--- src/rtl/seq_divider_pkg.sv ---
// Shared arithmetic constants: divider state encoding and default datapath width.
// Kept bit-compatible with the encodings the ALU opcode decode expects.
package seq_divider_pkg;

    localparam int DATA_WIDTH = 16;

    typedef enum logic [1:0] {
        IDLE = 2'd0,
        CALC = 2'd1,
        FIX  = 2'd2,
        DONE = 2'd3
    } div_state_t;

endpackage

--- src/rtl/seq_divider_div_step.sv ---
// One restoring shift-subtract step: shift in the next dividend bit, subtract if it fits.
// Latency: combinational.
// Backpressure: none; evaluated every cycle, consumed only while the divider is in CALC.
module seq_divider_div_step #(
    parameter int WIDTH = 16
) (
    input  logic [WIDTH:0]   rem,
    input  logic [WIDTH-1:0] divisor,
    input  logic             in_bit,
    output logic [WIDTH:0]   next_rem,
    output logic             q_bit
);

    // Compare at WIDTH+2 bits so the shifted-out top bit is never lost.
    logic [WIDTH+1:0] shifted;
    logic [WIDTH+1:0] dvs_ext;

    assign shifted = {rem, in_bit};
    assign dvs_ext = {2'b00, divisor};

    always_comb begin
        q_bit    = 1'b0;
        next_rem = shifted[WIDTH:0];
        if (shifted >= dvs_ext) begin
            q_bit    = 1'b1;
            next_rem = shifted[WIDTH:0] - {1'b0, divisor};
        end
    end

endmodule

--- src/rtl/seq_divider.sv ---
// Iterative restoring divider, unsigned or two's-complement signed, one quotient bit per clock.
// Latency: o_done WIDTH+2 cycles after an accepted start, 1 cycle when the divisor is zero.
// Backpressure: i_start is accepted only in IDLE; starts while busy are dropped silently.
module seq_divider
    import seq_divider_pkg::*;
#(
    parameter int WIDTH = DATA_WIDTH
) (
    input  logic             i_clk,
    input  logic             i_rst,
    input  logic             i_start,
    input  logic             i_signed,
    input  logic [WIDTH-1:0] i_dividend,
    input  logic [WIDTH-1:0] i_divisor,
    output logic [WIDTH-1:0] o_quotient,
    output logic [WIDTH-1:0] o_remainder,
    output logic             o_busy,
    output logic             o_done,
    output logic             o_div_zero
);

    localparam int CNT_W = $clog2(WIDTH);
    localparam logic [CNT_W-1:0] CNT_LAST = CNT_W'(WIDTH - 1);

    div_state_t       state;
    logic [CNT_W-1:0] cnt;
    logic [WIDTH:0]   rem;
    logic [WIDTH-1:0] dvd_sh;
    logic [WIDTH-1:0] dvs_mag_q;
    logic             sign_q;
    logic             sign_r;

    logic             dvd_neg;
    logic             dvs_neg;
    logic [WIDTH-1:0] dvd_mag;
    logic [WIDTH-1:0] dvs_mag;
    logic [WIDTH:0]   next_rem;
    logic             q_bit;

    // Magnitude of the most-negative value is itself read as unsigned, so
    // most-negative / -1 wraps back to most-negative with no special case.
    assign dvd_neg = i_signed & i_dividend[WIDTH-1];
    assign dvs_neg = i_signed & i_divisor[WIDTH-1];
    assign dvd_mag = dvd_neg ? (~i_dividend + 1'b1) : i_dividend;
    assign dvs_mag = dvs_neg ? (~i_divisor + 1'b1) : i_divisor;

    seq_divider_div_step #(
        .WIDTH (WIDTH)
    ) u_step (
        .rem      (rem),
        .divisor  (dvs_mag_q),
        .in_bit   (dvd_sh[WIDTH-1]),
        .next_rem (next_rem),
        .q_bit    (q_bit)
    );

    always_ff @(posedge i_clk) begin
        if (i_rst) begin
            state       <= IDLE;
            cnt         <= '0;
            rem         <= '0;
            dvd_sh      <= '0;
            dvs_mag_q   <= '0;
            sign_q      <= 1'b0;
            sign_r      <= 1'b0;
            o_quotient  <= '0;
            o_remainder <= '0;
            o_busy      <= 1'b0;
            o_done      <= 1'b0;
            o_div_zero  <= 1'b0;
        end else begin
            o_done <= 1'b0;
            case (state)
                IDLE: begin
                    if (i_start) begin
                        sign_q <= dvd_neg ^ dvs_neg;
                        sign_r <= dvd_neg;
                        o_busy <= 1'b1;
                        if (i_divisor == '0) begin
                            o_quotient  <= '1;
                            o_remainder <= i_dividend;
                            o_div_zero  <= 1'b1;
                            o_done      <= 1'b1;
                            state       <= DONE;
                        end else begin
                            dvd_sh     <= dvd_mag;
                            dvs_mag_q  <= dvs_mag;
                            rem        <= '0;
                            cnt        <= CNT_LAST;
                            o_div_zero <= 1'b0;
                            state      <= CALC;
                        end
                    end
                end
                CALC: begin
                    // dvd_sh drains dividend bits from the top and fills with quotient bits.
                    rem    <= next_rem;
                    dvd_sh <= {dvd_sh[WIDTH-2:0], q_bit};
                    cnt    <= cnt - 1'b1;
                    if (cnt == '0) begin
                        state <= FIX;
                    end
                end
                FIX: begin
                    o_quotient  <= sign_q ? (~dvd_sh + 1'b1) : dvd_sh;
                    o_remainder <= sign_r ? (~rem[WIDTH-1:0] + 1'b1) : rem[WIDTH-1:0];
                    o_done      <= 1'b1;
                    state       <= DONE;
                end
                DONE: begin
                    o_busy <= 1'b0;
                    state  <= IDLE;
                end
                default: begin
                    o_busy <= 1'b0;
                    state  <= IDLE;
                end
            endcase
        end
    end

endmodule

--- config.mk ---
export PLATFORM = ihp-sg13g2
export DESIGN_NAME = seq_divider
export DESIGN_NICKNAME = d
export VERILOG_FILES = /design/src/rtl/seq_divider_pkg.sv /design/src/rtl/seq_divider_div_step.sv /design/src/rtl/seq_divider.sv
export SDC_FILE = /design/constraint.sdc
export NUM_CORES = 1
export LEC_CHECK = 0
export BUFFER_PORTS_ARGS = -buffer_cell sg13g2_buf_2
export CORE_ASPECT_RATIO = 0.75
export CORE_MARGIN = 25
export CORE_UTILIZATION = 55
export DETAILED_ROUTE_END_ITERATION = 12
export PLACE_DENSITY_LB_ADDON = 0.08
export SLEW_MARGIN = 20
export SYNTH_ARGS = -nofsm -noshare
export SYNTH_HDL_FRONTEND = slang
export SYNTH_SLANG_ARGS = --single-unit
--- constraint.sdc ---
create_clock -name i_clk -period 1.67 [get_ports i_clk]
set_input_delay 0.334 -clock i_clk [delete_from_list [all_inputs] [get_ports i_clk]]
set_output_delay 0.334 -clock i_clk [all_outputs]
set_load 0.02 [all_outputs]
Word-level counts from Yosys, hierarchy flattened
Cells that the tools add are included.
{ "word_totals": {"register_bits": 92, "input_bits": 36, "output_inout_bits": 35} }
{ "op_classes": {"eq_ne": 7, "add_sub_neg": 6, "magnitude_cmp": 1, "n_mux": 30, "n_reduce_logical": 12, "n_bitwise": 8} }
{ "op_table": {"columns": ["cell", "n"], "rows": [
  ["2-to-1 mux 16 bit", 10],
  ["case mux 16 bit (2 select lines)", 3],
  ["adder 16 x 1 -> 16 bit (second input constant)", 4],
  ["NOT 16 bit", 4],
  ["2-to-1 mux 17 bit", 3],
  ["case mux 17 bit (2 select lines)", 1],
  [">= comparator 18 x 16 -> 1 bit", 1],
  ["subtractor 17 x 16 -> 17 bit", 1],
  ["zero test 16 bit", 1],
  ["AND reduction 3 bit", 3],
  ["2-to-1 mux 4 bit", 2],
  ["inequality test 2 bit (second input constant)", 4],
  ["case mux 2 bit (4 select lines)", 1],
  ["case mux 4 bit (2 select lines)", 1],
  ["2-to-1 mux 2 bit", 3],
  ["AND reduction 2 bit", 3],
  ["nonzero test 2 bit", 3],
  ["equality test 2 bit (second input constant)", 2],
  ["zero test 4 bit", 1],
  ["2-to-1 mux 1 bit", 4],
  ["case mux 1 bit (2 select lines)", 2],
  ["subtractor 4 x 1 -> 4 bit (second input constant)", 1],
  ["AND 1 bit", 2],
  ["equality test 2 x 1 -> 1 bit (second input constant)", 1],
  ["other kinds (3)", 3]
]} }

Depth between registers and ports, before layout
Gate-level depths: netlist (run 1).
{ "logic_depth": {"ltp_word": 6, "depth_mapped": 13, "depth_no_buf": 9} }

By module
Synthesis (run 1) repeated with hierarchy kept, for this count alone.
{ "unflattened": {"hier_cells": 844, "area_unflattened_um2": 11994.7} }
{ "modules_own_cells": {"columns": ["module", "cells_each", "area_each_um2", "n_inst", "seq_area_each_um2"], "rows": [
  ["seq_divider", 663, 10182.1, 1, 4507.0],
  ["seq_divider_div_step", 181, 1812.6, 1, 0.0]
]} }

Least setup slack after synthesis (run 1)
Ideal clock, no wire load.
{ "synth_timing": {"path_kind": "input to register", "start": "input i_divisor[0]", "end": "register rem[4]", "cell_stages": 13, "slack_ps": -44, "setup_time_ps": 128, "path_buffers": 4, "t_required_ps": 1542, "arrival_time_ps": 1586, "cell_sequence": "nor4_2 -> and4_1 -> buf_2 -> and4_1 -> buf_8 -> nand2_2 -> a21oi_2 -> nor2_2 -> buf_8 -> nor2_2 -> buf_8 -> nand2_2 -> o21ai_1"} }
{ "synth_between": {"elab_chain_len": 3} }
{ "synth_rtl": {"columns": ["item", "line_no", "source"], "rows": [
  ["start, declared", "seq_divider.sv:14", "input logic [WIDTH-1:0] i_divisor,"],
  ["zero test 16 bit", "seq_divider.sv:79", "if (i_divisor == '0) begin"],
  ["inequality test 2 bit (no line)", null, null],
  ["AND reduction 3 bit (no line)", null, null],
  ["end signal, assigned", "seq_divider.sv:97", "rem <= next_rem;"],
  ["end, declared", "seq_divider.sv:27", "logic [WIDTH:0] rem;"]
]} }
No other way between the ends.
A chain may end at the register's enable or synchronous reset.

Worst setup path after layout (run 1)
{ "layout_timing": {"start": "register dvs_mag_q[1]", "end": "register rem[16]"} }
{ "layout_between": {"elab_chain_len": 3} }
{ "layout_rtl": {"columns": ["item", "line_no", "source"], "rows": [
  ["start, declared", "seq_divider.sv:29", "logic [WIDTH-1:0] dvs_mag_q;"],
  ["start signal, assigned", "seq_divider.sv:87", "dvs_mag_q <= dvs_mag;"],
  ["subtractor 17 x 16 -> 17 bit / >= comparator 18 x 16 -> 1 bit (equally long branches)", "seq_divider_div_step.sv:26, seq_divider_div_step.sv:24", null],
  ["2-to-1 mux 17 bit (*)", "seq_divider_div_step.sv:24", "if (shifted >= dvs_ext) begin"],
  ["case mux 17 bit (2 select lines) (*)", "seq_divider.sv:73", "case (state)"]
]} }
Every way passes the cells marked *; elsewhere a longest branch is shown, timed or not.

==> results.md, run 1 <==
- Dominant cells by area after synthesis: sg13g2_dfrbpq_1 (38%), sg13g2_o21ai_1 (7.9%), sg13g2_nand2_1 (6.6%), sg13g2_a21oi_1 (6.3%), sg13g2_xnor2_1 (5.4%)
- Dpl cells: 1079
- CP arrival: 1860 ps
- Maximum operating frequency: 590 MHz
- Die area: 0.0393 sq mm
- Total leakage power: 497 nW
- Detailed-placement wirelength estimate: 22.6 mm
- Biggest area consumer among synthesized cells: sg13g2_dfrbpq_1
- Via-per-instance ratio: 5.93
- Combined global-route utilization of all metal layers: 9.47%
- Mean instance size in the synthesized netlist: 13.8 sq um
- Max Cap Viol: 0
- Number of nets with antenna violations after routing: 0
- Post-synthesis cell area: 0.0120 sq mm
- Run status: complete, but fails checks
- Cell count after synthesis: 870
- Post-Place Worst Slack: -82.9 ps
- # Taps: 0
- Leading cell type in the layout, fill and taps excluded: sg13g2_buf_1
- Critical path class: flop to flop
- Number of detailed-routing iterations run before antenna repair: 5
- Final setup violating endpoints: 5
- Antenna violations before repair: 0
- Worst clock skew: 5.63 ps
- Pins over their fanout limit: 1
- Global-route wire length before repair: 42.8 mm
- Clock tree from TritonCTS: built
- Violations in the final reports: fanout limit, setup timing
- Number of design-rule violations left by the first detailed-router iteration: 396
- Number of placed I/O pins: 71
- CP startpoint kind: flop
- Clock sink count: 92
- Instance area at placement: 0.0135 sq mm
- Net Sw Frac: 23.0%
- Worst min-delay path class: input port to flop
- Root buffer cell: sg13g2_buf_8
- Maximum number of pins on one net before global-route repair: 17
- Placeable Area: 0.0212 sq mm
- Final setup slack of the worst path: -25.9 ps
- Die boundary width: 221 um
- Antenna diode count: 0
- Routed wirelength normalized by instance count: 25.1 um
- Fraction of the cycle the final worst path needs: 102%
- Port buffer count: 70
- Clock Power Share: 31.5%
- Number of rows created at floorplan: 33
- Design internal power: 0.00520 W
- Total power divided by cell area: 465 mW/mm^2
- Peak VDD IR: 15.2 mV
- Net switching component of the power: 0.00155 W
- Unrepaired setup endpoints after global routing: true
- Sequential area share after synthesis: 37.5%
- Category of the worst setup path capture point: flop
- Layout net count: 1145
- Area fraction of the dominant cell type after synthesis: 37.5%
- Final number of hold-violating endpoints: 0
- Minimum hold slack: 275 ps
- Relative slew slack: 88.4%
- Max FO, Critical Path: 5
- Last weighted congestion value of the routability-driven placer: 0.524
- Design Area, Final: 0.0145 sq mm
- Total design power: 0.00675 W
- Count of state elements after synthesis: 92
- Routed vias: 6586
- Required time at the worst-slack endpoint: 1830 ps
- Worst-skew pair later-pin latency: 300 ps
- Final standard cell count with taps included and fillers excluded: 1111
- Number of library cell types mapped by synthesis: 39
- Dominant synthesized flop cell: sg13g2_dfrbpq_1
- Post-layout min period: 1700 ps
- Number of global-route vias before repair: 6587
- Slew at the pin with the worst max-slew slack: 292 ps
- Synth-to-layout area growth: 20.9%
- Total Routed Length: 27.9 mm
- Clock-pin transition on the worst setup and hold timing paths: 30 ps
- Number of remaining DRC errors: 0
- Number of buffers created by CTS: 17
- Number of levels the H-tree was split into: 4
- Synthesis warning total: 1
- Share of power burned in registers: 49.1%
- Cell depth of the worst min-delay path: 3
- Height of the die: 178 um
- Share of total power in combinational logic: 19.4%
- Fraction of final layout cells with drive strength greater than 1: 13.6%
- Logic depth of the worst register-to-register path: 12
- Overall overflow remaining after global route: 0
- Initial cell density of the core: 56.7%
- Buffer depth of the longest clock path: 2
- Most frequent cells in the layout: sg13g2_buf_1 (117), sg13g2_nand2_1 (109), sg13g2_o21ai_1 (105)
- Total count of max-transition violations in the final report: 0
## synth_stat cells, types with 3 or more instances
library cell,instances
sg13g2_or3_1,4
sg13g2_xor2_1,37
sg13g2_inv_1,40
sg13g2_dfrbpq_1,92
sg13g2_a221oi_1,22
sg13g2_buf_1,48
sg13g2_mux2_1,3
sg13g2_a22oi_1,6
sg13g2_a21oi_1,84
sg13g2_nand2_2,11
sg13g2_nor2_1,73
sg13g2_buf_8,8
sg13g2_and2_1,11
sg13g2_nand4_1,6
sg13g2_nand2_1,109
sg13g2_nor2b_2,4
sg13g2_or4_1,5
sg13g2_or2_1,9
sg13g2_buf_4,11
sg13g2_nor4_1,9
sg13g2_nand3_1,19
sg13g2_xnor2_1,45
sg13g2_buf_2,11
sg13g2_nor2_2,4
sg13g2_a21o_1,4
sg13g2_nor2b_1,23
sg13g2_nor3_1,20
sg13g2_nor4_2,3
sg13g2_and4_1,3
sg13g2_o21ai_1,105
sg13g2_nand2b_1,29
## critical path, stage by stage (launching register included)
cell and delay, ps:
sg13g2_dfrbpq_1 190, sg13g2_nand2b_2 90, sg13g2_buf_1 70, sg13g2_a221oi_1 110
sg13g2_o21ai_1 130, sg13g2_nand4_1 170, sg13g2_a22oi_1 190, sg13g2_a21oi_2 150
sg13g2_buf_2 110, sg13g2_buf_8 80, sg13g2_nor3_1 110, sg13g2_o21ai_1 90
sg13g2_a21oi_1 80
## power groups by stage
stage                     Sequential, W  Combinational, W  Clock [W]
after floorplan                 0.00331          0.000860          0
after global placement          0.00333           0.00117          0
after detailed placement        0.00334           0.00120          0
after CTS                       0.00331           0.00121    0.00216
after global routing            0.00333           0.00144    0.00224
final                           0.00332           0.00131    0.00213
## state kept, by name (all words and copies together), names as in the netlist
register     count
o_quotient      16
o_div_zero       1
sign_q           1
dvd_sh          16
dvs_mag_q       16
cnt              4
sign_r           1
state            2
rem             17
o_busy           1
o_remainder     16
o_done           1
## area by class of cell
type                       count  area [sq um]
sequential                    92          4510
clock inverter                 4          21.8
multi-input combinational    658          6540
inverter                      41           225
timing repair buffer         207          1810
fill                        1088          6680
tie                           92           668
clock buffer                  17           749
## worst paths after layout
check                        from               to  slack (ps)
setup / recovery     dvs_mag_q[1]          rem[16]         -30
hold / removal      i_divisor[15]    dvs_mag_q[15]         270
hold reg to reg   o_remainder[10]  o_remainder[10]         290
setup reg to reg     dvs_mag_q[1]          rem[16]         -30
## cells by family (layout without fill, tap and decap cells)
logic type	after synthesis	in the layout	synth area share, %
buffers and inverters	119	269	8.50
AOI/OAI and AO/OA	224	224	18.3
other	1	92	0.0604
muxes	3	3	0.453
DFF	92	92	37.5
xor gates and xnor gates	82	82	9.91
and+or+nand+nor	349	349	25.3
## per-stage QoR
step / util, % / TNS, ps
after floorplan: - / 0
after global placement: 63.9 / -170
after detailed placement: 63.9 / -895
after CTS: 67.6 / 0
after global routing: 68.5 / -1990
final: 68.5 / -93.2
## routing by layer
metal   global-route usage, %  vias to the layer above  wire (um)
Metal3                   16.8                      214      13700
Metal1                      -                     3375          -
Metal4                  0.182                        7       1140
Metal5                      0                        -         20
Metal2                   21.4                     2990      13000
## what timing repair did
action                                 in CTS  in global routing
pin swaps                                   6                 40
setup endpoints to repair                   7                 27
resized for setup                           4                 21
setup buffers                               2                 10
endpoints found under the hold margin       0                  0
hold buffers                                0                  0
Power figures use the tool's default switching activity.
==> inputs of run 2 (changes only) <==
- CORE_UTILIZATION: 55 -> 25
==> run 2 against run 1 <==
Against the previous run:
- worst setup slack worse by 11 ps
- critical path depth is 1 higher
- highest routed layer is now Metal4
- routed wire length is 18% higher
- the run still ends with fanout limit, setup timing unresolved
==> results.md, run 2 (synthesis results as in run 1) <==
- Master of the slowest instance on the critical path: sg13g2_dfrbpq_2
- Sequence of cells on the critical path: nand2b_2 > a21o_2 > a221oi_1 > buf_8 > or3_1 > a22oi_1 > a21oi_2 > buf_8 > buf_2 > buf_8 > nor3_2 > o21ai_1 > a21oi_1
- Global-route wire length before repair: 49.1 mm (+15%)
- Total power divided by cell area: 460 mW/mm^2 (-1.2%)
- Clock Power Share: 31.8% (+0.3 points)
- Number of remaining DRC errors: 0 (unchanged)
- Area taken by multi-input logic gates: 0.00657 sq mm (+0.50%)
- Total design power: 0.00689 W (+2.1%)
- Number of buffers created by CTS: 17 (unchanged)
- Total count of max-transition violations in the final report: 0 (unchanged)
- Worst min-delay path class: input port to flop
- Post-layout min period: 1710 ps (+11.3 ps)
- Number of rows created at floorplan: 49 (+48%)
- Detailed-placement wirelength estimate: 27.6 mm (+22%)
- Design internal power: 0.00525 W (+1.0%)
- Via-per-instance ratio: 5.45 (-8.1%)
- CP startpoint kind: flop
- Leading cell type in the layout, fill and taps excluded: sg13g2_buf_1
- Relative slew slack: 87.4% (-0.94 points)
- Net Sw Frac: 23.8% (+0.79 points)
- # Taps: 0 (unchanged)
- Number of global-route vias before repair: 6985 (+6.0%)
- Cell depth of the worst min-delay path: 3 (unchanged)
- Total leakage power: 2040 nW (+310%)
- Max FFs per register: 17 (unchanged)
- Detail Route Metal3 WL: 18.6 mm (+35%)
- Category of the worst setup path capture point: flop
- Metal4 WL: 309 um (-73%)
- Maximum operating frequency: 586 MHz (-0.66%)
- Peak VDD IR: 42.5 mV (+180%)
- Minimum hold slack: 274 ps (-1.01 ps)
- Antenna violations before repair: 0 (unchanged)
- Fraction of the cycle the final worst path needs: 102% (+0.68 points)
- Detailed-routing wirelength on Metal2: 14.1 mm (+8.1%)
- Design Area, Final: 0.0150 sq mm (+3.3%)
- Placeable Area: 0.0468 sq mm (+120%)
- Required time at the worst-slack endpoint: 1850 ps (+20 ps)
- Instance area at placement: 0.0140 sq mm (+3.6%)
- Die area: 0.0727 sq mm (+85%)
- Routed vias: 6315 (-4.1%)
- Worst path buffer plus inverter count: 4 (+1)
- Root buffer cell: sg13g2_buf_8
- Clock sink count: 92 (unchanged)
- Number of design-rule violations left by the first detailed-router iteration: 208 (-47%)
- Final setup violating endpoints: 6 (+1)
- Final TNS setup: -135 ps (-41.8 ps)
- Share of power burned in registers: 47.9% (-1.2 points)
- Net switching component of the power: 0.00164 W (+5.6%)
- Routed wirelength normalized by instance count: 28.4 um (+13%)
- Layout net count: 1193 (+4.2%)
- Clock tree from TritonCTS: built
- Number of levels the H-tree was split into: 4 (unchanged)
- Pins over their fanout limit: 1 (unchanged)
- Total Routed Length: 33.0 mm (+18%)
- Antenna diode count: 0 (unchanged)
- Worst-skew pair later-pin latency: 310 ps (about the same)
- CP arrival: 1890 ps (+30 ps)
- Utilization of the core after routing: 32.1% (-36 points)
- Number of logic stages on the critical path including buffering: 13 (+1)
- Slew at the pin with the worst max-slew slack: 315 ps (+23.5 ps)
- Largest Register: rem
- Overall overflow remaining after global route: 0 (unchanged)
- Worst clock skew: 6.22 ps (+0.585 ps)
- Max Cap Viol: 0 (unchanged)
- Port buffer count: 70 (unchanged)
- Final number of hold-violating endpoints: 0 (unchanged)
- Share of total power in combinational logic: 20.3% (+0.9 points)
- Number of detailed-routing iterations run before antenna repair: 4 (-1)
- Most frequent cells in the layout: sg13g2_buf_1 (144), sg13g2_nand2_1 (109), sg13g2_o21ai_1 (105)
- Number of placed I/O pins: 71 (unchanged)
- Critical path class: flop to flop
- Max FO, Critical Path: 8 (+3)
- Final setup slack of the worst path: -37.2 ps (-11.3 ps)
- Fraction of final layout cells with drive strength greater than 1: 15.1% (+1.5 points)
- Synth-to-layout area growth: 24.9%
- Delay contributed by the slowest stage of the critical path: 180 ps (about the same)
- Run status: complete, but fails checks
- Footprint of the flip-flops and latches: 0.00452 sq mm (about the same)
- Clock-pin transition on the worst setup and hold timing paths: 30 ps (about the same)
- Worst path top cell family by delay: compound AO/OA/AOI/OAI gates
- Unrepaired setup endpoints after global routing: true
- Last weighted congestion value of the routability-driven placer: 0.507 (-3.2%)
- Combined global-route utilization of all metal layers: 6.04% (-3.4 points)
- Logic depth of the worst register-to-register path: 13 (+1)
- Number of nets with antenna violations after routing: 0 (unchanged)
- Initial cell density of the core: 25.7% (-31 points)
- Height of the die: 240 um (+35%)
- Fill cell total of the finished layout: 3206 (+190%)
- Cell repeated most along the worst path: sg13g2_buf_8
- Die boundary width: 303 um (+37%)
- Buffer depth of the longest clock path: 2 (unchanged)
- Maximum number of pins on one net before global-route repair: 17 (unchanged)
- Violations in the final reports: fanout limit, setup timing
==> run 2: changes by cell type in the layout (fill, tap and decap cells not counted), sizes merged <==
cell | previous run | this run
buf | 224 | 272
==> run 2: final timing paths <==
path	start	end	slack (ps)
setup reg to reg	dvs_mag_q[1]	rem[16]	-40
hold / removal	i_dividend[8]	o_remainder[8]	270
hold reg to reg	o_remainder[15]	o_remainder[15]	280
setup / recovery	dvs_mag_q[1]	rem[16]	-40
==> run 2: cell type report <==
type	instances	share of cell area, %
multi-input combinational	658	43.8
timing repair buffer	255	15.0
sequential	92	30.1
clock inverter	4	0.145
inverter	41	1.50
tie	92	4.45
clock buffer	17	5.00
==> run 2: per-layer routing <==
layer   GRT usage (%)  part of all wire [%]
Metal5              0                     0
Metal4              0                  0.94
Metal3           12.6                    56
Metal2           11.4                    43
==> run 2: worst register-to-register path, stage by stage, from the launching register on <==
cell,delay (ps)
sg13g2_dfrbpq_2,180
sg13g2_nand2b_2,100
sg13g2_a21o_2,140
sg13g2_a221oi_1,180
sg13g2_buf_8,130
sg13g2_or3_1,80
sg13g2_a22oi_1,120
sg13g2_a21oi_2,170
sg13g2_buf_8,130
sg13g2_buf_2,80
sg13g2_buf_8,70
sg13g2_nor3_2,30
sg13g2_o21ai_1,100
sg13g2_a21oi_1,70
==> run 2: power by group through the flow <==
stage,Sequential (W),Combinational (W),Clock [W]
after floorplan,0.00331,0.000860,0
after global placement,0.00333,0.00136,0
after detailed placement,0.00333,0.00135,0
after CTS,0.00331,0.00138,0.00224
after global routing,0.00332,0.00157,0.00233
final,0.00330,0.00140,0.00219
==> run 2: per-stage QoR <==
stage / cells / setup WS [ps]
after CTS: 1153 / -20.8
after detailed placement: 1126 / -86.0
after global placement: 1126 / -65.2
after global routing: 1159 / -137
final: 1159 / -37.2
after floorplan: 961 / 4.21
==> run 2: what timing repair did <==
item                                    4_1_cts  5_1_grt
resized for setup                             7       13
setup buffers                                 6        7
hold buffers                                  0        0
endpoints found under the setup margin       10       27
gates cloned                                  0        0
pin swaps                                    11       35
==> inputs of run 3 (changes only) <==
- CORE_UTILIZATION: 25 -> 40
==> run 3 against run 2 <==
Against the previous run:
- the run still ends with fanout limit, setup timing unresolved
- cell area is 1.6% lower
- via count increased by 1.7%
- largest cell class unchanged
- combinational power fell by 4%
- routed wire length down 11%
- die area fell by 31%
- first-iteration DRC count rose by 32%
- core utilization is 18 points higher
- worst setup slack got worse by 3.5 ps
- clock-buffer cell count unchanged
- maximum frequency fell by 0.20%
==> results.md, run 3 (synthesis results as in run 1) <==
- Max FO, Critical Path: 5 (-3)
- Die area: 0.0500 sq mm (-31%)
- Peak VDD IR: 8.08 mV (-81%)
- CP arrival: 1890 ps (about the same)
- Synth-to-layout area growth: 22.9%
- Final setup violating endpoints: 4 (-2)
- Routed wirelength normalized by instance count: 25.6 um (-10%)
- Global routing Metal3 resource utilization: 15.9% (+3.4 points)
- Clock-pin transition on the worst setup and hold timing paths: 30 ps (about the same)
- Violations in the final reports: fanout limit, setup timing
- Utilization of the core after routing: 50.3% (+18 points)
- Pins over their fanout limit: 1 (unchanged)
- CP startpoint kind: flop
- Critical path class: flop to flop
- Number of detailed-routing iterations run before antenna repair: 6 (+2)
- Antenna violations before repair: 0 (unchanged)
- Most frequent cells in the layout: sg13g2_buf_1 (149), sg13g2_nand2_1 (109), sg13g2_o21ai_1 (105)
- Delay contributed by the slowest stage of the critical path: 190 ps (about the same)
- Category of the worst setup path capture point: flop
- Port buffer count: 70 (unchanged)
- Number of global-route vias before repair: 6822 (-2.3%)
- Number of rows created at floorplan: 39 (-20%)
- Total power divided by cell area: 462 mW/mm^2 (+0.55%)
- Root buffer cell: sg13g2_buf_8
- Total leakage power: 978 nW (-52%)
- Run status: complete, but fails checks
- Number of placed I/O pins: 71 (unchanged)
- Fraction of the cycle the final worst path needs: 102% (+0.21 points)
- Maximum operating frequency: 585 MHz (-0.20%)
- Sequence of cells on the critical path: nor2b_2 > nor3_2 > a221oi_1 > buf_2 > buf_1 > a221oi_1 > buf_2 > a21oi_2 > nor4_1 > nor4_2 > buf_2 > mux2_1 > nand3_1
- Share of total power in combinational logic: 19.8% (-0.5 points)
- Net switching component of the power: 0.00160 W (-2.5%)
- Hold buffers post-CTS: 0 (unchanged)
- Relative slew slack: 86.3% (-1.1 points)
- Detailed-placement wirelength estimate: 23.9 mm (-14%)
- Register-to-register path setup slack: -40 ps (about the same)
- Overall overflow remaining after global route: 0 (unchanged)
- Worst path top cell family by delay: simple AND/OR/NAND/NOR gates
- Global-route wire length before repair: 44.6 mm (-9.0%)
- Slew at the pin with the worst max-slew slack: 344 ps (+28.3 ps)
- Routed vias: 6422 (+1.7%)
- Clock sink count: 92 (unchanged)
- Initial cell density of the core: 40.9% (+15 points)
- Footprint of the flip-flops and latches: 0.00451 sq mm (about the same)
- Max FFs per register: 17 (unchanged)
- Leading cell type in the layout, fill and taps excluded: sg13g2_buf_1
- Via-per-instance ratio: 5.60 (+2.8%)
- Required time at the worst-slack endpoint: 1850 ps (about the same)
- Design internal power: 0.00522 W (-0.60%)
- Total count of max-transition violations in the final report: 0 (unchanged)
- Clock tree from TritonCTS: built
- Worst min-delay path class: input port to flop
- Metal2 Resource Use GR: 15.4% (+4.0 points)
- Max Cap Viol: 0 (unchanged)
- Fraction of final layout cells with drive strength greater than 1: 13.4% (-1.7 points)
- Number of remaining DRC errors: 0 (unchanged)
- Worst-skew pair later-pin latency: 310 ps (about the same)
- Height of the die: 200 um (-17%)
- # Taps: 0 (unchanged)
- Layout net count: 1180 (-1.1%)
- Clock Power Share: 31.6% (-0.2 points)
- Final setup slack of the worst path: -40.7 ps (-3.47 ps)
- Buffer depth of the longest clock path: 2 (unchanged)
- Die boundary width: 250 um (-17%)
- Detail Route Metal3 WL: 16.0 mm (-14%)
- Placeable Area: 0.0294 sq mm (-37%)
- Net Sw Frac: 23.4% (-0.34 points)
- Master of the slowest instance on the critical path: sg13g2_dfrbpq_1
- Final number of hold-violating endpoints: 0 (unchanged)
- Number of buffers created by CTS: 17 (unchanged)
- Worst clock skew: 10.1 ps (+3.89 ps)
- Minimum hold slack: 280 ps (+5.94 ps)
- Combined global-route utilization of all metal layers: 7.87% (+1.8 points)
- Worst path buffer plus inverter count: 4 (unchanged)
- Last weighted congestion value of the routability-driven placer: 0.513 (+1.3%)
- Cell repeated most along the worst path: sg13g2_buf_2
- Total Routed Length: 29.3 mm (-11%)
- Share of power burned in registers: 48.6% (+0.7 points)
- Grt peak-use layer: Metal3
- Post-layout min period: 1710 ps (+3.47 ps)
- Unrepaired setup endpoints after global routing: true
- Maximum number of pins on one net before global-route repair: 17 (unchanged)
- Antenna diode count: 0 (unchanged)
- Total design power: 0.00682 W (-1.1%)
- Area taken by multi-input logic gates: 0.00655 sq mm (-0.30%)
- Detailed-routing wirelength on Metal2: 13.0 mm (-7.4%)
- Largest Register: rem
- Number of design-rule violations left by the first detailed-router iteration: 275 (+32%)
- Number of levels the H-tree was split into: 4 (unchanged)
- Fill cell total of the finished layout: 1786 (-44%)
- Number of nets with antenna violations after routing: 0 (unchanged)
- GRT Metal4 Usage: 0% (unchanged)
- Metal4 WL: 311 um (+0.65%)
-- run 3: path summary, 6_finish.rpt --
path	from	to	depth (start not counted)
min	i_divisor[15]	dvs_mag_q[15]	3
min reg2reg	o_remainder[10]	o_remainder[10]	2
max	rem[2]	rem[14]	13
max reg2reg	rem[2]	rem[14]	13
-- run 3: final cells by class --
cell class	count	share of cell area [%]
timing repair buffer	242	13.8
clock buffer	17	5.08
clock inverter	4	0.148
multi-input combinational	658	44.4
inverter	41	1.52
tie	92	4.52
sequential	92	30.6
-- run 3: worst register-to-register path: stages (launching register included) --
cell             delay [ps]
sg13g2_dfrbpq_1         190
sg13g2_nor2b_2          110
sg13g2_nor3_2           110
sg13g2_a221oi_1          90
sg13g2_buf_2            110
sg13g2_buf_1             70
sg13g2_a221oi_1         160
sg13g2_buf_2            130
sg13g2_a21oi_2           40
sg13g2_nor4_1           190
sg13g2_nor4_2            90
sg13g2_buf_2            100
sg13g2_mux2_1           130
sg13g2_nand3_1           70
-- run 3: per-layer routing --
metal   up-vias  share of wire [%]
Metal5        -              0.041
Metal2     2912                 44
Metal3       72                 54
Metal1     3436                  -
Metal4        2                1.1
-- run 3: metrics by stage --
| stage | setup WS (ps) | instance area, sq um | instances | TNS [ps] |
|---|---|---|---|---|
| 2_1_floorplan | 4.21 | 12700 | 961 | 0 |
| 3_3_place_gp | -99.9 | 13800 | 1113 | -2230 |
| 3_5_place_dp | -111 | 13800 | 1113 | -2210 |
| 4_1_cts | -73.4 | 14600 | 1138 | -133 |
| 5_1_grt | -204 | 14800 | 1146 | -2280 |
| 6_report | -40.7 | 14800 | 1146 | -115 |
-- run 3: what timing repair did --
item	in CTS	in global routing
endpoints found under the setup margin	6	27
hold endpoints to repair	0	0
pin swaps	7	18
setup buffers	4	9
resized for setup	7	12
-- run 3: power by group through the flow --
stage               clock network [W]  logic, W  registers (W)
global route                  0.00229   0.00149        0.00333
global placement                    0   0.00126        0.00334
floorplan                           0  0.000860        0.00331
detailed placement                  0   0.00126        0.00334
finish                        0.00216   0.00135        0.00331
CTS                           0.00220   0.00128        0.00331
